The PDK used here is ASAP7 with modified .lib files: the timing, capacitance and power values were changed, while the .lef, .gds and wire RC files are unchanged. All results below are for the modified .lib, and differ from what the original PDK gives.

<file path="src/rtl/seg_msg_animator_if.sv">
// Message-write and display-pin bundle for seg_msg_animator.
// The controller/board side uses master; the animator itself uses slave.
interface seg_msg_animator_if #(
    parameter int N_DIGITS  = 8,
    parameter int MSG_DEPTH = 16
);
    localparam int AW = $clog2(MSG_DEPTH);

    logic                wr_en;
    logic [AW-1:0]       wr_addr;
    logic [4:0]          wr_char;
    logic [AW:0]         msg_len;
    logic [1:0]          mode;
    logic [6:0]          segmentos;
    logic [N_DIGITS-1:0] anodos;
    logic                frame_start;
    logic                wrap;

    modport master (output wr_en, wr_addr, wr_char, msg_len, mode,
                    input  segmentos, anodos, frame_start, wrap);
    modport slave  (input  wr_en, wr_addr, wr_char, msg_len, mode,
                    output segmentos, anodos, frame_start, wrap);
endinterface

</file>
<file path="src/rtl/seg_msg_animator.sv">
// N-digit multiplexed 7-segment message driver with static, scroll, blink and
// freeze modes; all pin outputs are registered and reflect the previous cycle's scan state.
module seg_msg_animator #(
    parameter int N_DIGITS    = 8,
    parameter int MSG_DEPTH   = 16,
    parameter int REFRESH_DIV = 12500,
    parameter int STEP_DIV    = 25000000
) (
    input  logic              clk,
    input  logic              rst,
    seg_msg_animator_if.slave bus
);
    localparam int AW = $clog2(MSG_DEPTH);
    localparam int DW = $clog2(N_DIGITS);
    localparam int RW = $clog2(REFRESH_DIV);
    localparam int SW = $clog2(STEP_DIV + 1);
    localparam logic [AW:0] ONE = (AW + 1)'(1);

    typedef enum logic [1:0] {
        M_STATIC = 2'b00,
        M_SCROLL = 2'b01,
        M_BLINK  = 2'b10,
        M_FREEZE = 2'b11
    } mode_e;

    logic [4:0]          msg_q [MSG_DEPTH];
    logic [RW-1:0]       slot_q;
    logic [DW-1:0]       dig_q;
    logic [SW-1:0]       step_q;
    logic [AW-1:0]       rd_idx_q, rd_idx_d, offset_q, offset_d, off_a;
    logic [AW:0]         len_q, len_n, off_inc, rd_inc;
    mode_e               mode_q, mode_n;
    logic                blink_q, blink_d;
    logic [6:0]          seg_q, seg_d;
    logic [N_DIGITS-1:0] an_q, an_d;
    logic                frame_q, wrap_q, wrap_d;
    logic                frame, slot_end, step_tick, lit;

    function automatic logic [6:0] glyph(input logic [4:0] c);
        case (c)
            5'h00: glyph = 7'b0000001;
            5'h01: glyph = 7'b1001111;
            5'h02: glyph = 7'b0010010;
            5'h03: glyph = 7'b0000110;
            5'h04: glyph = 7'b1001100;
            5'h05: glyph = 7'b0100100;
            5'h06: glyph = 7'b0100000;
            5'h07: glyph = 7'b0001111;
            5'h08: glyph = 7'b0000000;
            5'h09: glyph = 7'b0000100;
            5'h0A: glyph = 7'b0001000;
            5'h0B: glyph = 7'b1100000;
            5'h0C: glyph = 7'b0110001;
            5'h0D: glyph = 7'b1000010;
            5'h0E: glyph = 7'b0110000;
            5'h0F: glyph = 7'b0111000;
            5'h10: glyph = 7'b1001000;
            5'h11: glyph = 7'b1110001;
            5'h12: glyph = 7'b0011000;
            5'h13: glyph = 7'b1000001;
            5'h14: glyph = 7'b1111110;
            default: glyph = 7'b1111111;
        endcase
    endfunction

    assign slot_end  = (slot_q == RW'(REFRESH_DIV - 1));
    assign frame     = (slot_q == '0) && (dig_q == DW'(N_DIGITS - 1));
    assign step_tick = (step_q == SW'(STEP_DIV - 1));

    always_comb begin
        len_n  = frame ? bus.msg_len : len_q;
        mode_n = frame ? mode_e'(bus.mode) : mode_q;

        // Frame boundary: static/blink restart at 0, and a shrunk message never leaves offset past its end.
        off_a = offset_q;
        if (frame && ((mode_n == M_STATIC) || (mode_n == M_BLINK) || ({1'b0, offset_q} >= len_n)))
            off_a = '0;

        off_inc  = {1'b0, off_a} + ONE;
        offset_d = off_a;
        wrap_d   = 1'b0;
        if (step_tick && (mode_n == M_SCROLL) && (len_n != '0)) begin
            offset_d = (off_inc == len_n) ? '0 : off_inc[AW-1:0];
            wrap_d   = (off_inc == len_n);
        end

        rd_inc   = {1'b0, rd_idx_q} + ONE;
        rd_idx_d = rd_idx_q;
        if (frame)
            rd_idx_d = off_a;
        else if (slot_end)
            rd_idx_d = ((rd_inc == len_q) || (len_q == '0)) ? '0 : rd_inc[AW-1:0];

        blink_d = (mode_n == M_BLINK) ? (blink_q ^ step_tick) : 1'b1;

        lit   = (slot_q != '0) && blink_q && (len_q != '0);
        an_d  = lit ? ~(N_DIGITS'(1) << dig_q) : '1;
        seg_d = lit ? glyph(msg_q[rd_idx_q]) : 7'b1111111;
    end

    // Buffer is deliberately outside reset; a zero length keeps stale contents invisible.
    always_ff @(posedge clk) begin
        if (bus.wr_en)
            msg_q[bus.wr_addr] <= bus.wr_char;
    end

    always_ff @(posedge clk) begin
        if (rst) begin
            slot_q   <= '0;
            dig_q    <= '0;
            step_q   <= '0;
            rd_idx_q <= '0;
            offset_q <= '0;
            len_q    <= '0;
            mode_q   <= M_STATIC;
            blink_q  <= 1'b1;
            seg_q    <= 7'b1111111;
            an_q     <= '1;
            frame_q  <= 1'b0;
            wrap_q   <= 1'b0;
        end else begin
            if (slot_end) begin
                slot_q <= '0;
                dig_q  <= (dig_q == '0) ? DW'(N_DIGITS - 1) : dig_q - DW'(1);
            end else begin
                slot_q <= slot_q + RW'(1);
            end
            step_q   <= step_tick ? '0 : step_q + SW'(1);
            rd_idx_q <= rd_idx_d;
            offset_q <= offset_d;
            len_q    <= len_n;
            mode_q   <= mode_n;
            blink_q  <= blink_d;
            seg_q    <= seg_d;
            an_q     <= an_d;
            frame_q  <= frame;
            wrap_q   <= wrap_d;
        end
    end

    assign bus.segmentos   = seg_q;
    assign bus.anodos      = an_q;
    assign bus.frame_start = frame_q;
    assign bus.wrap        = wrap_q;
endmodule

</file>
<file path="src/flat_wrapper.sv">
// flat-port wrapper written by rule: the top's interface ports become plain ports
module seg_msg_animator_flat 
#(
    parameter int N_DIGITS    = 8,
    parameter int MSG_DEPTH   = 16,
    parameter int REFRESH_DIV = 12500,
    parameter int STEP_DIV    = 25000000
)
  (clk, rst, bus_wr_en, bus_wr_addr, bus_wr_char, bus_msg_len, bus_mode, bus_segmentos, bus_anodos, bus_frame_start, bus_wrap);
  seg_msg_animator_if #(.N_DIGITS(N_DIGITS), .MSG_DEPTH(MSG_DEPTH)) bus_i ();
  input  logic clk;
  input  logic rst;
  input wire logic [$bits(bus_i.wr_en)-1:0] bus_wr_en;
  input wire logic [$bits(bus_i.wr_addr)-1:0] bus_wr_addr;
  input wire logic [$bits(bus_i.wr_char)-1:0] bus_wr_char;
  input wire logic [$bits(bus_i.msg_len)-1:0] bus_msg_len;
  input wire logic [$bits(bus_i.mode)-1:0] bus_mode;
  output wire logic [$bits(bus_i.segmentos)-1:0] bus_segmentos;
  output wire logic [$bits(bus_i.anodos)-1:0] bus_anodos;
  output wire logic [$bits(bus_i.frame_start)-1:0] bus_frame_start;
  output wire logic [$bits(bus_i.wrap)-1:0] bus_wrap;
  assign bus_i.wr_en = bus_wr_en;
  assign bus_i.wr_addr = bus_wr_addr;
  assign bus_i.wr_char = bus_wr_char;
  assign bus_i.msg_len = bus_msg_len;
  assign bus_i.mode = bus_mode;
  assign bus_segmentos = bus_i.segmentos;
  assign bus_anodos = bus_i.anodos;
  assign bus_frame_start = bus_i.frame_start;
  assign bus_wrap = bus_i.wrap;
  seg_msg_animator #(.N_DIGITS(N_DIGITS), .MSG_DEPTH(MSG_DEPTH), .REFRESH_DIV(REFRESH_DIV), .STEP_DIV(STEP_DIV)) u_core (.clk(clk), .rst(rst), .bus(bus_i));
endmodule
</file>
<file path="config.mk">
export PLATFORM = asap7
export DESIGN_NAME = seg_msg_animator_flat
export DESIGN_NICKNAME = d
export VERILOG_FILES = /design/src/rtl/seg_msg_animator_if.sv /design/src/rtl/seg_msg_animator.sv /design/src/flat_wrapper.sv
export SDC_FILE = /design/constraint.sdc
export NUM_CORES = 1
export LEC_CHECK = 0
export ABC_CLOCK_PERIOD_IN_PS = 430
export BUFFER_PORTS_ARGS = -buffer_cell BUFx2_ASAP7_75t_R
export CAP_MARGIN = 0
export CORE_AREA = 0.8 0.8 11.5 19.5
export CORNER = TC
export DETAILED_ROUTE_END_ITERATION = 7
export DIE_AREA = 0 0 12.3 20.3
export GPL_TIMING_DRIVEN = 0
export PLACE_DENSITY = 0.89
export SETUP_SLACK_MARGIN = 2.0
export SLEW_MARGIN = 20
export SYNTH_ARGS = -nofsm -noshare
export SYNTH_HDL_FRONTEND = slang
export SYNTH_SLANG_ARGS = --single-unit
export TC_NLDM_LIB_FILES = /design/modified/asap7sc7p5t_AO_RVT_TT_nldm_211120.lib /design/modified/asap7sc7p5t_INVBUF_RVT_TT_nldm_220122.lib /design/modified/asap7sc7p5t_OA_RVT_TT_nldm_211120.lib /design/modified/asap7sc7p5t_SIMPLE_RVT_TT_nldm_211120.lib /design/modified/asap7sc7p5t_SEQ_RVT_TT_nldm_220123.lib
</file>
<file path="constraint.sdc">
# times in ps, capacitances in fF
create_clock -name clk -period 430 [get_ports clk]
set_clock_uncertainty 10 [all_clocks]
set_input_delay 21.5 -clock clk [delete_from_list [all_inputs] [get_ports clk]]
set_output_delay 21.5 -clock clk [all_outputs]
set_load 0.5 [all_outputs]
</file>
<file path="asap7_excerpts/config.mk">
# Some lines of asap7/config.mk
# A value set with ?= is a default, which the design's own settings replace.
export DONT_USE_CELLS          = *x1p*_ASAP7* *xp*_ASAP7*
export DONT_USE_CELLS          += SDF* ICG*
export IO_PLACER_H             ?= M4
export IO_PLACER_V             ?= M5
export PLACE_DENSITY ?= 0.60
export MIN_ROUTING_LAYER       ?= M2
export MIN_CLK_ROUTING_LAYER   ?= M4
export MAX_ROUTING_LAYER       ?= M7
</file>
<file path="asap7_excerpts/tech.lef">
# Some lines of asap7/lef/asap7_tech_1x_201209.lef
LAYER M1
  TYPE ROUTING ;
  DIRECTION VERTICAL ;
  PITCH 0.036 ;
  WIDTH 0.018 ;
END M1
LAYER M2
  TYPE ROUTING ;
  DIRECTION HORIZONTAL ;
  WIDTH 0.018 ;
  PITCH 0.045 0.036 ;
END M2
LAYER M3
  TYPE ROUTING ;
  DIRECTION VERTICAL ;
  PITCH 0.036 ;
  WIDTH 0.018 ;
END M3
LAYER M4
  TYPE ROUTING ;
  DIRECTION HORIZONTAL ;
  PITCH 0.048 ;
  WIDTH 0.024 ;
END M4
LAYER M5
  TYPE ROUTING ;
  DIRECTION VERTICAL ;
  PITCH 0.048 ;
  WIDTH 0.024 ;
END M5
LAYER M6
  TYPE ROUTING ;
  DIRECTION HORIZONTAL ;
  PITCH 0.064 ;
  WIDTH 0.032 ;
END M6
LAYER M7
  TYPE ROUTING ;
  DIRECTION VERTICAL ;
  PITCH 0.064 ;
  WIDTH 0.032 ;
  TYPE ROUTING ;
  DIRECTION VERTICAL ;
END M7
# Some lines of asap7/lef/asap7sc7p5t_28_R_1x_220121a.lef
SITE asap7sc7p5t
  CLASS CORE ;
  SIZE 0.054 BY 0.270 ;
END asap7sc7p5t
</file>
<file path="asap7_excerpts/setRC.tcl">
# Some lines of asap7/setRC.tcl
# Resistance in kohm and capacitance in fF, per um of wire. Final timing uses extracted values instead.
set_layer_rc -layer M2 -resistance 4.62311E-02 -capacitance 1.84542E-01
set_layer_rc -layer M3 -resistance 3.63251E-02 -capacitance 1.53955E-01
set_layer_rc -layer M4 -resistance 2.03083E-02 -capacitance 1.89434E-01
set_layer_rc -layer M5 -resistance 1.93005E-02 -capacitance 1.71593E-01
set_layer_rc -layer M6 -resistance 1.18619E-02 -capacitance 1.76146E-01
set_layer_rc -layer M7 -resistance 1.25311E-02 -capacitance 1.47030E-01
set_wire_rc -signal -resistance 3.23151E-02 -capacitance 1.73323E-01
set_wire_rc -clock -resistance 5.13971E-02 -capacitance 1.44549E-01
</file>
<file path="asap7_excerpts/modified/cells.lib">
/* Modified .lib (not the original ASAP7 values) */
/* Excerpt of the modified library that the flow read. Cells: for some kinds of gate, the type with
   the most instances after synthesis of run 1. Some cells of the worst setup path after layout of
   run 1 are included. Delay tables are given for some arcs of that path, cut to the rows and
   columns near its slews and loads. Of an arc's conditions, only those that set its delay on the
   path are kept. The other tables are samples, cut to their first index points. All files have the
   units and conditions of the first. Everything else is left out. */
/* /design/modified/asap7sc7p5t_AO_RVT_TT_nldm_211120.lib (modified) */
library (asap7sc7p5t_AO_RVT_TT_nldm_211120) {
  delay_model : table_lookup;
  capacitive_load_unit (1,ff);
  leakage_power_unit : "1pW";
  time_unit : "1ps";
  voltage_unit : "1V";
  nom_voltage : 0.7;
  lu_table_template (delay_template_7x7_x1) {
    variable_1 : input_net_transition;
    variable_2 : total_output_net_capacitance;
  }
  cell (AO21x1_ASAP7_75t_R) {
    area : 0.08748;
    leakage_power () {
      value : 165.013;
    }
    pin (Y) {
      direction : output;
      function : "(A1 * A2) + (B)";
    }
    pin (A1) {
      direction : input;
      capacitance : 0.505983;
    }
    pin (A2) {
      direction : input;
      capacitance : 0.518718;
    }
    pin (B) {
      direction : input;
      capacitance : 0.519371;
    }
  }
  cell (AO21x2_ASAP7_75t_R) {
    area : 0.10206;
    pin (Y) {
      direction : output;
      function : "(A1 * A2) + (B)";
      timing () {
        related_pin : "A2";
        timing_sense : positive_unate;
        timing_type : combinational;
        cell_fall (delay_template_7x7_x1) {
          index_1 ("10, 20");
          index_2 ("1.44, 2.88, 5.76, 11.52");
          values ( \
            "25.4554, 28.9964, 34.8624, 44.9612", \
            "28.5627, 32.0909, 37.9232, 48.214" \
          );
        }
      }
    }
    pin (A1) {
      direction : input;
      capacitance : 0.506268;
    }
    pin (A2) {
      direction : input;
      capacitance : 0.520338;
    }
    pin (B) {
      direction : input;
      capacitance : 0.520926;
    }
  }
}
/* /design/modified/asap7sc7p5t_INVBUF_RVT_TT_nldm_220122.lib (modified) */
library (asap7sc7p5t_INVBUF_RVT_TT_nldm_211120) {
  lu_table_template (delay_template_7x7_x1) {
    variable_1 : input_net_transition;
    variable_2 : total_output_net_capacitance;
  }
  cell (BUFx2_ASAP7_75t_R) {
    area : 0.0729;
    leakage_power () {
      value : 193.725;
    }
    pin (Y) {
      direction : output;
      function : "A";
    }
    pin (A) {
      direction : input;
      capacitance : 0.646478;
    }
  }
  cell (BUFx6f_ASAP7_75t_R) {
    area : 0.1458;
    pin (Y) {
      direction : output;
      function : "A";
      timing () {
        related_pin : "A";
        timing_sense : positive_unate;
        timing_type : combinational;
        cell_fall (delay_template_7x7_x1) {
          index_1 ("10, 20");
          index_2 ("5.76, 11.52, 23.04");
          values ( \
            "17.3445, 20.6221, 26.4698", \
            "20.4266, 23.7046, 29.5384" \
          );
        }
      }
    }
    pin (A) {
      direction : input;
      capacitance : 1.45547;
    }
  }
  cell (INVx1_ASAP7_75t_R) {
    area : 0.04374;
    leakage_power () {
      value : 55.7631;
    }
    pin (Y) {
      direction : output;
      function : "!A";
      timing () {
        related_pin : "A";
        timing_sense : negative_unate;
        timing_type : combinational;
        cell_rise (delay_template_7x7_x1) {
          index_1 ("5, 10, 20");
          index_2 ("0.72, 1.44, 2.88");
          values ( \
            "4.28243, 6.10158, 9.65681", \
            "5.3936, 7.20186, 10.734", \
            "7.18778, 9.46653, 13.1221" \
          );
        }
      }
    }
    pin (A) {
      direction : input;
      capacitance : 0.743914;
    }
  }
}
/* /design/modified/asap7sc7p5t_OA_RVT_TT_nldm_211120.lib (modified) */
library (asap7sc7p5t_OA_RVT_TT_nldm_211120) {
  lu_table_template (delay_template_7x7_x1) {
    variable_1 : input_net_transition;
    variable_2 : total_output_net_capacitance;
  }
  power_lut_template (power_template_7x7_x1) {
    variable_1 : input_transition_time;
    variable_2 : total_output_net_capacitance;
  }
  cell (OA21x2_ASAP7_75t_R) {
    area : 0.10206;
    leakage_power () {
      value : 193.826;
    }
    pin (Y) {
      direction : output;
      function : "(A1 * B) + (A2 * B)";
      internal_power () {
        related_pin : "B";
        when : "(!A1 * A2)";
        rise_power (power_template_7x7_x1) {
          index_1 ("5, 10, 20");
          index_2 ("1.44, 2.88, 5.76");
          values ( \
            "0.216256, 0.226707, 0.23731", \
            "0.211646, 0.221781, 0.232655", \
            "0.206436, 0.211128, 0.222938" \
          );
        }
      }
    }
    pin (A1) {
      direction : input;
      capacitance : 0.52695;
    }
    pin (A2) {
      direction : input;
      capacitance : 0.555646;
    }
    pin (B) {
      direction : input;
      capacitance : 0.544021;
    }
  }
  cell (OAI21x1_ASAP7_75t_R) {
    area : 0.11664;
    pin (Y) {
      direction : output;
      function : "(!A1 * !A2) + (!B)";
      timing () {
        related_pin : "A2";
        timing_sense : negative_unate;
        timing_type : combinational;
        cell_rise (delay_template_7x7_x1) {
          index_1 ("10, 20");
          index_2 ("2.88, 5.76, 11.52");
          values ( \
            "12.7154, 19.7615, 33.8032", \
            "14.3993, 21.4516, 35.4719" \
          );
        }
      }
    }
    pin (A1) {
      direction : input;
      capacitance : 1.05678;
    }
    pin (A2) {
      direction : input;
      capacitance : 0.904872;
    }
    pin (B) {
      direction : input;
      capacitance : 1.18816;
    }
  }
}
/* /design/modified/asap7sc7p5t_SIMPLE_RVT_TT_nldm_211120.lib (modified) */
library (asap7sc7p5t_SIMPLE_RVT_TT_nldm_211120) {
  lu_table_template (delay_template_7x7_x1) {
    variable_1 : input_net_transition;
    variable_2 : total_output_net_capacitance;
  }
  power_lut_template (power_template_7x7_x1) {
    variable_1 : input_transition_time;
    variable_2 : total_output_net_capacitance;
  }
  cell (AND3x1_ASAP7_75t_R) {
    area : 0.08748;
    leakage_power () {
      value : 121.92;
    }
    pin (Y) {
      direction : output;
      function : "(A * B * C)";
    }
    pin (A) {
      direction : input;
      capacitance : 0.583857;
    }
    pin (B) {
      direction : input;
      capacitance : 0.547485;
    }
    pin (C) {
      direction : input;
      capacitance : 0.546767;
    }
  }
  cell (AND5x1_ASAP7_75t_R) {
    area : 0.11664;
    pin (Y) {
      direction : output;
      function : "(A * B * C * D * E)";
      timing () {
        related_pin : "D";
        timing_sense : positive_unate;
        timing_type : combinational;
        cell_rise (delay_template_7x7_x1) {
          index_1 ("40, 80");
          index_2 ("5.76, 11.52");
          values ( \
            "48.2676, 65.4506", \
            "51.8942, 69.1816" \
          );
        }
      }
    }
    pin (A) {
      direction : input;
      capacitance : 0.510299;
    }
    pin (B) {
      direction : input;
      capacitance : 0.462985;
    }
    pin (C) {
      direction : input;
      capacitance : 0.462067;
    }
    pin (D) {
      direction : input;
      capacitance : 0.463491;
    }
    pin (E) {
      direction : input;
      capacitance : 0.499974;
    }
  }
  cell (MAJx2_ASAP7_75t_R) {
    area : 0.13122;
    leakage_power () {
      value : 257.6;
    }
    pin (Y) {
      direction : output;
      function : "(A * B) + (A * C) + (B * C)";
      timing () {
        related_pin : "B";
        timing_sense : positive_unate;
        timing_type : combinational;
        when : "(A * !C)";
        cell_fall (delay_template_7x7_x1) {
          index_1 ("20, 40");
          index_2 ("1.44, 2.88, 5.76");
          values ( \
            "24.3365, 26.9664, 31.2828", \
            "29.0228, 31.6273, 35.9385" \
          );
        }
      }
    }
    pin (A) {
      direction : input;
      capacitance : 0.53188;
    }
    pin (B) {
      direction : input;
      capacitance : 1.00366;
    }
    pin (C) {
      direction : input;
      capacitance : 0.853519;
    }
  }
  cell (NAND2x1_ASAP7_75t_R) {
    area : 0.08748;
    leakage_power () {
      value : 104.008;
    }
    pin (Y) {
      direction : output;
      function : "(!A) + (!B)";
      internal_power () {
        related_pin : "B";
        rise_power (power_template_7x7_x1) {
          index_1 ("5, 10, 20");
          index_2 ("0.72, 1.44");
          values ( \
            "0.213285, 0.221769", \
            "0.204894, 0.211541", \
            "0.196593, 0.201651" \
          );
        }
      }
    }
    pin (A) {
      direction : input;
      capacitance : 0.950576;
    }
    pin (B) {
      direction : input;
      capacitance : 0.950718;
    }
  }
  cell (NAND2x2_ASAP7_75t_R) {
    area : 0.1458;
    pin (Y) {
      direction : output;
      function : "(!A) + (!B)";
      timing () {
        related_pin : "A";
        timing_sense : negative_unate;
        timing_type : combinational;
        cell_fall (delay_template_7x7_x1) {
          index_1 ("20, 40, 80");
          index_2 ("2.88, 5.76, 11.52");
          values ( \
            "13.0343, 17.5274, 25.8367", \
            "16.1821, 21.4643, 30.6183", \
            "20.2998, 27.0578, 38.0637" \
          );
        }
      }
    }
    pin (A) {
      direction : input;
      capacitance : 1.84517;
    }
    pin (B) {
      direction : input;
      capacitance : 1.95794;
    }
  }
  cell (NOR2x1_ASAP7_75t_R) {
    area : 0.08748;
    leakage_power () {
      value : 80.4215;
    }
    pin (Y) {
      direction : output;
      function : "(!A * !B)";
      timing () {
        related_pin : "A";
        timing_sense : negative_unate;
        timing_type : combinational;
        cell_rise (delay_template_7x7_x1) {
          index_1 ("5, 10, 20");
          index_2 ("0.72, 1.44, 2.88");
          values ( \
            "7.78677, 10.1407, 14.778", \
            "9.04829, 11.4208, 16.0822", \
            "11.0512, 13.6912, 18.3776" \
          );
        }
      }
    }
    pin (A) {
      direction : input;
      capacitance : 1.14155;
    }
    pin (B) {
      direction : input;
      capacitance : 1.15959;
    }
  }
  cell (OR3x1_ASAP7_75t_R) {
    area : 0.08748;
    leakage_power () {
      value : 120.52;
    }
    pin (Y) {
      direction : output;
      function : "(A) + (B) + (C)";
      timing () {
        related_pin : "A";
        timing_sense : positive_unate;
        timing_type : combinational;
        cell_fall (delay_template_7x7_x1) {
          index_1 ("20, 40");
          index_2 ("1.44, 2.88");
          values ( \
            "20.6106, 24.2772", \
            "24.0536, 27.7598" \
          );
        }
      }
    }
    pin (A) {
      direction : input;
      capacitance : 0.520528;
    }
    pin (B) {
      direction : input;
      capacitance : 0.486695;
    }
    pin (C) {
      direction : input;
      capacitance : 0.486946;
    }
  }
  cell (XOR2x2_ASAP7_75t_R) {
    area : 0.16038;
    leakage_power () {
      value : 339.799;
    }
    pin (Y) {
      direction : output;
      function : "(A * !B) + (!A * B)";
      timing () {
        related_pin : "A";
        timing_sense : positive_unate;
        timing_type : combinational;
        when : "!B";
        cell_rise (delay_template_7x7_x1) {
          index_1 ("5, 10, 20");
          index_2 ("1.44, 2.88, 5.76");
          values ( \
            "23.9652, 28.0296, 34.9953", \
            "25.2202, 29.2818, 36.2474", \
            "27.5473, 31.5899, 38.5312" \
          );
        }
      }
    }
    pin (A) {
      direction : input;
      capacitance : 1.02213;
    }
    pin (B) {
      direction : input;
      capacitance : 1.07895;
    }
  }
}
/* /design/modified/asap7sc7p5t_SEQ_RVT_TT_nldm_220123.lib (modified) */
library (asap7sc7p5t_SEQ_RVT_TT_nldm_220123) {
  lu_table_template (delay_template_7x7) {
    variable_1 : input_net_transition;
    variable_2 : total_output_net_capacitance;
  }
  power_lut_template (passive_power_template_7x1) {
    variable_1 : input_transition_time;
  }
  cell (DFFHQNx1_ASAP7_75t_R) {
    area : 0.2916;
    leakage_power () {
      value : 369.877;
    }
    pin (QN) {
      direction : output;
      function : "IQN";
      timing () {
        related_pin : "CLK";
        timing_sense : non_unate;
        timing_type : rising_edge;
        cell_rise (delay_template_7x7) {
          index_1 ("10, 20");
          index_2 ("1.44, 2.88, 5.76");
          values ( \
            "48.1407, 55.285, 67.2602", \
            "51.0745, 58.2179, 70.1941" \
          );
        }
      }
    }
    pin (CLK) {
      direction : input;
      capacitance : 0.50322;
      internal_power () {
        when : "(!D * !QN)";
        fall_power (passive_power_template_7x1) {
          index_1 ("5, 10");
          values ( \
            "0.470546, 0.467732" \
          );
        }
      }
    }
    pin (D) {
      direction : input;
      capacitance : 0.592351;
    }
    ff (IQN,IQNN) {
      clocked_on : "CLK";
      next_state : "!D";
    }
  }
}
</file>
The following results are with the modified .lib, not the original.
# Cells and area after synthesis of run 1, for the excerpt's cell types
[synth_cells_by_type] cell_type="DFFHQNx1" count=159 area_um2=46.364
[synth_cells_by_type] cell_type="NAND2x1" count=117 area_um2=10.235
[synth_cells_by_type] cell_type="INVx1" count=99 area_um2=4.330
[synth_cells_by_type] cell_type="OA21x2" count=71 area_um2=7.246
[synth_cells_by_type] cell_type="AO21x1" count=70 area_um2=6.124
[synth_cells_by_type] cell_type="AND3x1" count=63 area_um2=5.511
[synth_cells_by_type] cell_type="OR3x1" count=55 area_um2=4.811
[synth_cells_by_type] cell_type="NOR2x1" count=49 area_um2=4.287
[synth_cells_by_type] cell_type="BUFx2" count=49 area_um2=3.572
[synth_cells_by_type] cell_type="OAI21x1" count=15 area_um2=1.750
[synth_cells_by_type] cell_type="XOR2x2" count=9 area_um2=1.443
[synth_cells_by_type] cell_type="AND5x1" count=6 area_um2=0.700
[synth_cells_by_type] cell_type="AO21x2" count=3 area_um2=0.306
[synth_cells_by_type] cell_type="BUFx6f" count=1 area_um2=0.146
[synth_cells_by_type] cell_type="NAND2x2" count=1 area_um2=0.146
[synth_cells_by_type] cell_type="MAJx2" count=1 area_um2=0.131
[synth_cells_by_type] cell_type="other types (16)" count=172 area_um2=18.881
[synth_cells_by_type] cell_type="total" count=940 area_um2=115.984

# Cell delays on the worst setup path of the routed design of run 1
# Loads are pin plus wire capacitance. Wire resistance can move a delay away from a plain table lookup.
[layout_launch] kind="register to register" launch_clock_arrival_ps=78.5
[layout_arcs] cell_type="DFFHQNx1" arc="CLK to QN" edge_in_out="rise to rise" input_wire_delay_ps=0.0 input_slew_ps=15.1 output_load_fF=2.89 cell_delay_ps=56.7
[layout_arcs] cell_type="AND4x1" arc="C to Y" edge_in_out="rise to rise" input_wire_delay_ps=0.2 input_slew_ps=33.9 output_load_fF=3.13 cell_delay_ps=33.8
[layout_arcs] cell_type="NAND2x2" arc="A to Y" edge_in_out="rise to fall" input_wire_delay_ps=0.5 input_slew_ps=26.4 output_load_fF=6.07 cell_delay_ps=18.7
[layout_arcs] cell_type="OR3x1" arc="A to Y" edge_in_out="fall to fall" input_wire_delay_ps=0.8 input_slew_ps=26.0 output_load_fF=1.50 cell_delay_ps=21.8
[layout_arcs] cell_type="BUFx6f" arc="A to Y" edge_in_out="fall to fall" input_wire_delay_ps=0.1 input_slew_ps=10.9 output_load_fF=7.11 cell_delay_ps=18.0
[layout_arcs] cell_type="AO21x2" arc="A2 to Y" edge_in_out="fall to fall" input_wire_delay_ps=1.4 input_slew_ps=12.5 output_load_fF=5.10 cell_delay_ps=34.1
[layout_arcs] cell_type="MAJx2" arc="B to Y" edge_in_out="fall to fall" input_wire_delay_ps=0.3 input_slew_ps=25.0 output_load_fF=1.90 cell_delay_ps=26.3
[layout_arcs] cell_type="OAI21x1" arc="A2 to Y" edge_in_out="fall to rise" input_wire_delay_ps=0.2 input_slew_ps=10.6 output_load_fF=8.13 cell_delay_ps=25.3
[layout_arcs] cell_type="AND5x1" arc="D to Y" edge_in_out="rise to rise" input_wire_delay_ps=1.1 input_slew_ps=50.1 output_load_fF=1.02 cell_delay_ps=35.0
[layout_arcs] cell_type="AOI211x1" arc="B to Y" edge_in_out="rise to fall" input_wire_delay_ps=0.1 input_slew_ps=14.0 output_load_fF=3.40 cell_delay_ps=20.5
[layout_arcs] cell_type="AO32x1" arc="B2 to Y" edge_in_out="fall to fall" input_wire_delay_ps=0.2 input_slew_ps=56.2 output_load_fF=0.66 cell_delay_ps=44.8
[layout_arcs] cell_type="AO21x2" arc="B to Y" edge_in_out="fall to fall" input_wire_delay_ps=0.1 input_slew_ps=12.2 output_load_fF=0.71 cell_delay_ps=25.9
[layout_capture] arrival_ps=444.3 required_ps=491.7 slack_ps=47.4

The following results are with the modified .lib, not the original.
==> summary.md, run 1 <==
| Metric | Value |
|---|---|
| Outcome | `complete, no violations` |
| Crit path buffers/inverters | `1` |
| Dpl ws | `58.4 ps` |
| Reg2reg start | `u_core.slot_q[10]$_SDFF_PP0_` |
| Worst relative slew slack | `68.4%` |
| HP Class | `primary input to flop` |
| Top_reg_cell synth | `DFFHQNx1` |
| Root Buffer | `BUFx4` |
| Delay-heaviest family, CP | `compound AO/OA/AOI/OAI gates` |
| WL M4 | `121 µm` |
| Pre-Repair DR Iteration Count | `4` |
| WHS Path Cells | `6` |
| Clock latency on the worst-skew pair | `79 ps` |
| Sink Count | `159` |
| WL per Instance | `1.91 µm` |
| Most frequent CP cell | `AO21x2` |
| Final setup vio count | `0` |
| Diode count | `0` |
| PwrDens | `8440 mW/mm²` |
| CTS Buf Count | `17` |
| Worst-path clk slew | `15 ps` |
| Vias in the first global route | `7856` |
| VDD IR-drop max | `4.97 mV` |
| PortBufs | `35` |
| Crit path cell chain | `AND4x1 -> NAND2x2 -> OR3x1 -> BUFx6f -> AO21x2 -> MAJx2 -> OAI21x1 -> AND5x1 -> AOI211x1 -> AO32x1 -> AO21x2` |
| Chip width | `12.3 µm` |
| M3 WL | `1380 µm` |
| Commonest cells in the synthesized netlist | `159 x DFFHQNx1, 117 x NAND2x1, 99 x INVx1, 71 x OA21x2, 70 x AO21x1` |
| Slowest-stage cell, CP | `DFFHQNx1` |
| R2R Setup Slk | `47 ps` |
| Via count of the routed design | `8251` |
| Core ar. | `198 µm²` |
| Hold path startpoint | `bus_wr_addr[3]` |
| Post-synthesis register bit count | `159` |
| Effective utilization at floorplan | `58.5%` |
| Setup CP Type | `flop to flop` |
| Area growth, synth to finish | `13.1%` |
| Drt first-iter violations | `155` |
| Drt via density | `6.95` |
| Hold Path Sink | `u_core.msg_q[4][0]$_DFFE_PP_` |
| R2r endpoint | `u_core.offset_q[0]$_SDFF_PP0_` |
| DRC violations left | `0` |
| R2R cell count | `11` |
| Syn Nets | `959` |
| Fin. Hold Viols | `0` |
| Sequential area share after synthesis | `40.0%` |
| Synthesized cell area | `116 µm²` |
| Static Leak | `163 nW` |
| M2 WL | `710 µm` |
| Top cell type by total area after synthesis | `DFFHQNx1` |
| Fin worst setup slack | `47.4 ps` |
| CTS resizes | `0` |
| Worst EP arrival | `444 ps` |
| Post-route setup TNS | `0 ps` |
| Core Util, Final | `66.2%` |
| Max H-tree Level | `4` |
| CP required | `492 ps` |
| Global-route wire length before repair | `3610 µm` |
| Fin nets | `1058` |
| Post-route ant nets | `0` |
| Cells after Synth | `940` |
| CTS Buffer Depth | `2` |
| Total track usage | `11.3%` |
| CTS tree | `done` |
| Minimum clock period | `383 ps` |
| # IOs | `36` |
| Post-CTS Repair Setup Buffers | `0` |
| Final Cycle Share | `89.0%` |
| Filler Cells Inserted | `994` |
| Async SR Flop Fraction | `0%` |
| Largest net degree at the start of global routing | `17` |
| Cell Rows | `69` |
| Hpwl dp | `1710 µm` |
| Max_cap viols | `0` |
| Actual slew at the worst max-slew pin | `101 ps` |
| Largest stage delay, worst path | `57 ps` |
| Synth top area share | `40.0%` |
| Die H | `20.3 µm` |
| RSZ-0062 raised after global routing | `no` |
| F_max | `2610 MHz` |
| Netlist cell types | `32` |
| Max Slew Vio Count | `0` |
| Max Fanout on Critical Path | `10` |
| Dominant cells by area after synthesis | `DFFHQNx1 40%, NAND2x1 8.8%, OA21x2 6.2%` |
| Crit. End Element | `flop` |
| Count leader, synth | `DFFHQNx1` |
| Highest routed layer | `M5` |
| CP Launch Type | `flop` |
| Share of layout cells above drive strength 1 | `33.5%` |
| Routability cong. | `0.576` |
| Syn_area_per_cell | `0.123 µm²` |
| Grt total ovfl | `0` |
| Die ar. | `250 µm²` |
| WL final | `2270 µm` |
| Ys Warns | `1` |
-- registers in the layout, indices dropped and copies added, names as in the netlist, named ones only --
signal / count
u_core.step_q: 25
u_core.msg_q: 80
u_core.blink_q: 1
u_core.bus.anodos: 8
u_core.bus.frame_start: 1
u_core.rd_idx_q: 4
u_core.bus.wrap: 1
u_core.slot_q: 14
u_core.bus.segmentos: 7
u_core.dig_q: 3
u_core.mode_q: 2
u_core.len_q: 5
u_core.offset_q: 4
-- cell families (layout without fill, tap and decap cells) --
group | count (synthesis) | in the layout | share of synthesized area, %
AO/OA/AOI/OAI | 227 | 227 | 20.7
XOR/XNOR | 16 | 16 | 2.21
adder cells (fa/ha/maj) | 1 | 1 | 0.113
buffers and inverters | 150 | 260 | 7.01
flip-flops | 159 | 159 | 40.0
AND/OR/NAND/NOR | 387 | 387 | 30.0
-- worst min-delay path, stage by stage --
cell and delay [ps]:
BUFx2 12, BUFx2 19, OR3x1 11, BUFx2 22, NAND2x1 10, OA21x2 10
-- routing by layer --
metal	vias to the layer above	global-route usage, %
M5	0	3.20
M1	3403	-
M7	-	0
M6	0	0
M4	52	2.12
M3	365	28.7
M2	4431	19.4
-- worst max-delay path by stage --
stage,from,endpoint,slack (ps),depth (start not counted)
2_1_floorplan,u_core.slot_q[0]$_SDFF_PP0_,u_core.offset_q[0]$_SDFF_PP0_,83,11
6_report,u_core.slot_q[10]$_SDFF_PP0_,u_core.offset_q[0]$_SDFF_PP0_,47,11
5_1_grt,u_core.dig_q[1]$_SDFFE_PP0P_,u_core.offset_q[0]$_SDFF_PP0_,37,11
4_1_cts,u_core.slot_q[8]$_SDFF_PP0_,u_core.offset_q[0]$_SDFF_PP0_,52,11
3_5_place_dp,u_core.dig_q[1]$_SDFFE_PP0P_,u_core.offset_q[0]$_SDFF_PP0_,58,11
3_3_place_gp,u_core.slot_q[11]$_SDFF_PP0_,u_core.offset_q[2]$_SDFF_PP0_,61,11
-- stage by stage --
stage | hold slack [ps] | power [W] | area, µm² | cells
6_report | 4.89 | 0.00111 | 131 | 1188
5_1_grt | 2.04 | 0.00113 | 131 | 1188
4_1_cts | 1.84 | 0.00111 | 131 | 1188
3_5_place_dp | 44.6 | 0.000712 | 123 | 1113
3_3_place_gp | 43.7 | 0.000708 | 123 | 1113
2_1_floorplan | 21.0 | 0.000683 | 116 | 940
-- where the power goes --
group / leakage [nW] / internal, W / switching (W)
Clock: 10.9 / 0.000213 / 0.000179
Sequential: 57.0 / 0.000430 / 0.0000425
Combinational: 94.8 / 0.000148 / 0.0000937
-- layout by cell type, fill, tap and decap left out, drive strengths merged, types with 4 or more instances in the layout --
cell type,synthesis,routed
AND3,63,63
OR4,28,28
OA211,43,43
OA21,71,71
AND5,6,6
AO31,4,4
OR3,55,55
AOI21,7,7
AO32,10,10
DFFHQN,159,159
INV,99,105
AND4,12,12
XNOR2,7,7
NOR2,49,49
OR2,24,24
XOR2,9,9
NAND2,118,118
AND2,28,28
AO21,73,73
BUF,51,155
OAI21,15,15
-- repair_timing --
action | CTS | global route
setup endpoints to repair | 0 | 0
hold endpoints to repair | 124 | 0
hold buffers | 45 | 0
-- final cells by class --
cell class | instances | area, µm² | share of cell area, %
plain buffers | 51 | 3.81 | 2.90
clock buffers | 24 | 4.84 | 3.69
clock inverters | 6 | 0.496 | 0.378
inverters | 99 | 4.33 | 3.30
multi-input cells | 631 | 61.5 | 46.9
flip-flops and latches | 159 | 46.4 | 35.3
well taps | 138 | 4.02 | 3.07
repair buffers | 80 | 5.83 | 4.45
Power figures use the tool's default switching activity.
==> run 2: changes to the inputs <==
CELL_PAD_IN_SITES_DETAIL_PLACEMENT = 0   (was unset)
CELL_PAD_IN_SITES_GLOBAL_PLACEMENT = 1   (was unset)
CORE_AREA = 0.8 0.8 12.6 21.5   (was 0.8 0.8 11.5 19.5)
DIE_AREA = 0 0 13.4 22.3   (was 0 0 12.3 20.3)
PLACE_DENSITY = 0.9   (was 0.89)
The following results are with the modified .lib, not the original.
==> run 2 against run 1 <==
- routed wire length up 2.8%
- combinational power about the same
- register-to-register slack about the same
- largest power group unchanged
==> summary.md, run 2 (synthesis results as in run 1) <==
| Metric | Value |
|---|---|
| WL M4 | `112 µm (-7.4%)` |
| Finished Cell Area | `132 µm² (+0.52%)` |
| CTS Buffer Depth | `2 (unchanged)` |
| Worst-path clk slew | `16 ps (about the same)` |
| Share of layout cells above drive strength 1 | `33.5% (unchanged)` |
| Slowest-stage cell, CP | `DFFHQNx1` |
| Delay-heaviest family, CP | `compound AO/OA/AOI/OAI gates` |
| Hpwl dp | `1770 µm (+3.6%)` |
| Sink Count | `159 (unchanged)` |
| Fin. Hold Viols | `0 (unchanged)` |
| Total track usage | `9.80% (-1.5 points)` |
| Max reg flops | `80 (unchanged)` |
| WL final | `2340 µm (+2.8%)` |
| Die ar. | `299 µm² (+20%)` |
| Root Buffer | `BUFx4` |
| Drt via density | `6.84 (-1.5%)` |
| Cell Rows | `76 (+10%)` |
| Crit. End Element | `flop` |
| Final Cycle Share | `89.1% (+0.11 points)` |
| CTS tree | `done` |
| RSZ-0062 raised after global routing | `no` |
| Die H | `22.3 µm (+9.9%)` |
| M3 WL | `1380 µm (unchanged)` |
| Commonest non-fill, non-tap cell in the layout | `DFFHQNx1` |
| Power, Total | `0.00112 W (+1.6%)` |
| Minimum clock period | `383 ps (+0.485 ps)` |
| Grt total ovfl | `0 (unchanged)` |
| Pre-Repair DR Iteration Count | `5 (+1)` |
| Most frequent cells in the layout | `159 x DFFHQNx1, 130 x BUFx2, 117 x NAND2x1` |
| Worst relative slew slack | `68.8% (+0.46 points)` |
| Placed Cells | `1127 (+1.3%)` |
| Actual slew at the worst max-slew pin | `99.7 ps (-1.48 ps)` |
| Max Slew Vio Count | `0 (unchanged)` |
| PwrDens | `8530 mW/mm² (+1.1%)` |
| Clock latency on the worst-skew pair | `81 ps (+3 ps)` |
| Post-place instance area | `123 µm² (+0.33%)` |
| CP required | `494 ps (+3 ps)` |
| Core ar. | `242 µm² (+22%)` |
| Crit path cell chain | `INVx1 -> AND3x1 -> AO31x2 -> AO22x1 -> AO21x1 -> OAI21x1 -> NAND2x1 -> AOI211x1 -> AO32x1 -> AO21x2` |
| # IOs | `36 (unchanged)` |
| Global-route wire length before repair | `3710 µm (+2.7%)` |
| Area growth, synth to finish | `13.7%` |
| Via count of the routed design | `8225 (-0.32%)` |
| Max H-tree Level | `4 (unchanged)` |
| Largest stage delay, worst path | `68 ps (+11 ps)` |
| F_max | `2610 MHz (-0.13%)` |
| Final setup vio count | `0 (unchanged)` |
| HP Class | `primary input to flop` |
| Max Fanout on Critical Path | `10 (unchanged)` |
| WL per Instance | `1.94 µm (+1.6%)` |
| Diode count | `0 (unchanged)` |
| Setup CP Type | `flop to flop` |
| Top Registers | `u_core.msg_q x80, u_core.step_q x25, u_core.slot_q x14` |
| DRC violations left | `0 (unchanged)` |
| PortBufs | `35 (unchanged)` |
| Post-CTS Repair Setup Buffers | `0 (unchanged)` |
| Post-route ant nets | `0 (unchanged)` |
| Routability cong. | `0.546 (-5.2%)` |
| Fin nets | `1057 (-0.095%)` |
| Worst EP arrival | `447 ps (+3 ps)` |
| M2 WL | `764 µm (+7.6%)` |
| Vias in the first global route | `7769 (-1.1%)` |
| Post-route setup TNS | `0 ps (unchanged)` |
| Static Leak | `163 nW (+0.50%)` |
| Drt first-iter violations | `156 (+0.65%)` |
| Crit path buffers/inverters | `1 (unchanged)` |
| Chip width | `13.4 µm (+8.9%)` |
| Largest net degree at the start of global routing | `17 (unchanged)` |
| CP Launch Type | `flop` |
| Non-Filler Instances | `1202 (+1.2%)` |
| Outcome | `complete, no violations` |
| VDD IR-drop max | `3.22 mV (-35%)` |
| Most flops, register | `u_core.msg_q` |
| Effective utilization at floorplan | `48.0% (-11 points)` |
| Max_cap viols | `0 (unchanged)` |
| CTS Buf Count | `17 (unchanged)` |
-- run 2: changes by cell type in the layout (fill, tap and decap cells not counted), sizes merged --
cell,change
INV,-2
BUF,+2
-- run 2: layer usage --
metal	track usage (%)	share of wire [%]	vias up
M7	0	0	-
M6	0	0	0
M5	3.60	3.4	0
M4	2.28	4.8	52
M3	24.1	59	311
M2	16.9	33	4460
M1	-	-	3402
-- run 2: cell type report --
| class | count | area (µm²) |
|---|---|---|
| clock buffers | 27 | 5.32 |
| plain buffers | 51 | 3.81 |
| clock inverters | 4 | 0.365 |
| fillers | 1292 | 110 |
| multi-input cells | 631 | 61.5 |
| well taps | 152 | 4.43 |
| flip-flops and latches | 159 | 46.4 |
| inverters | 99 | 4.33 |
| repair buffers | 79 | 5.76 |
-- run 2: path summary, 6_finish.rpt --
kind / to / cells past startpoint / start / slack, ps
worst min-delay path: u_core.len_q[2]$_SDFF_PP0_ / 7 / bus_msg_len[2] / 0.03
worst max register to register: u_core.offset_q[0]$_SDFF_PP0_ / 10 / u_core.dig_q[1]$_SDFFE_PP0P_ / 47
worst min register to register: u_core.msg_q[14][4]$_DFFE_PP_ / 2 / u_core.msg_q[14][4]$_DFFE_PP_ / 45
worst max-delay path: u_core.offset_q[0]$_SDFF_PP0_ / 10 / u_core.dig_q[1]$_SDFFE_PP0P_ / 47
-- run 2: worst min-delay path, cell delays in order --
cell and delay, ps:
BUFx2 13, BUFx2 15, BUFx2 15, INVx1 7, OR4x1 11, OAI21x1 7
AND2x2 14
-- run 2: power breakdown --
part	total, W	switching [W]	internal (W)
clock	0.000413	0.000182	0.000231
combinational	0.000240	0.0000928	0.000147
sequential	0.000472	0.0000413	0.000430
-- run 2: per-stage QoR --
step,worst slack (ps),utilization [%],hold WS (ps)
floorplan,82.8,-,21.0
global placement,58.9,50.9,44.2
detailed placement,57.3,50.9,44.4
CTS,53.4,54.6,0.227
global route,39.6,54.6,0.400
finish,47.0,54.6,0.0310
-- run 2: repair_timing --
item	4_1_cts	5_1_grt
endpoints found under the hold margin	124	0
hold buffers	44	0
resized for setup	0	0
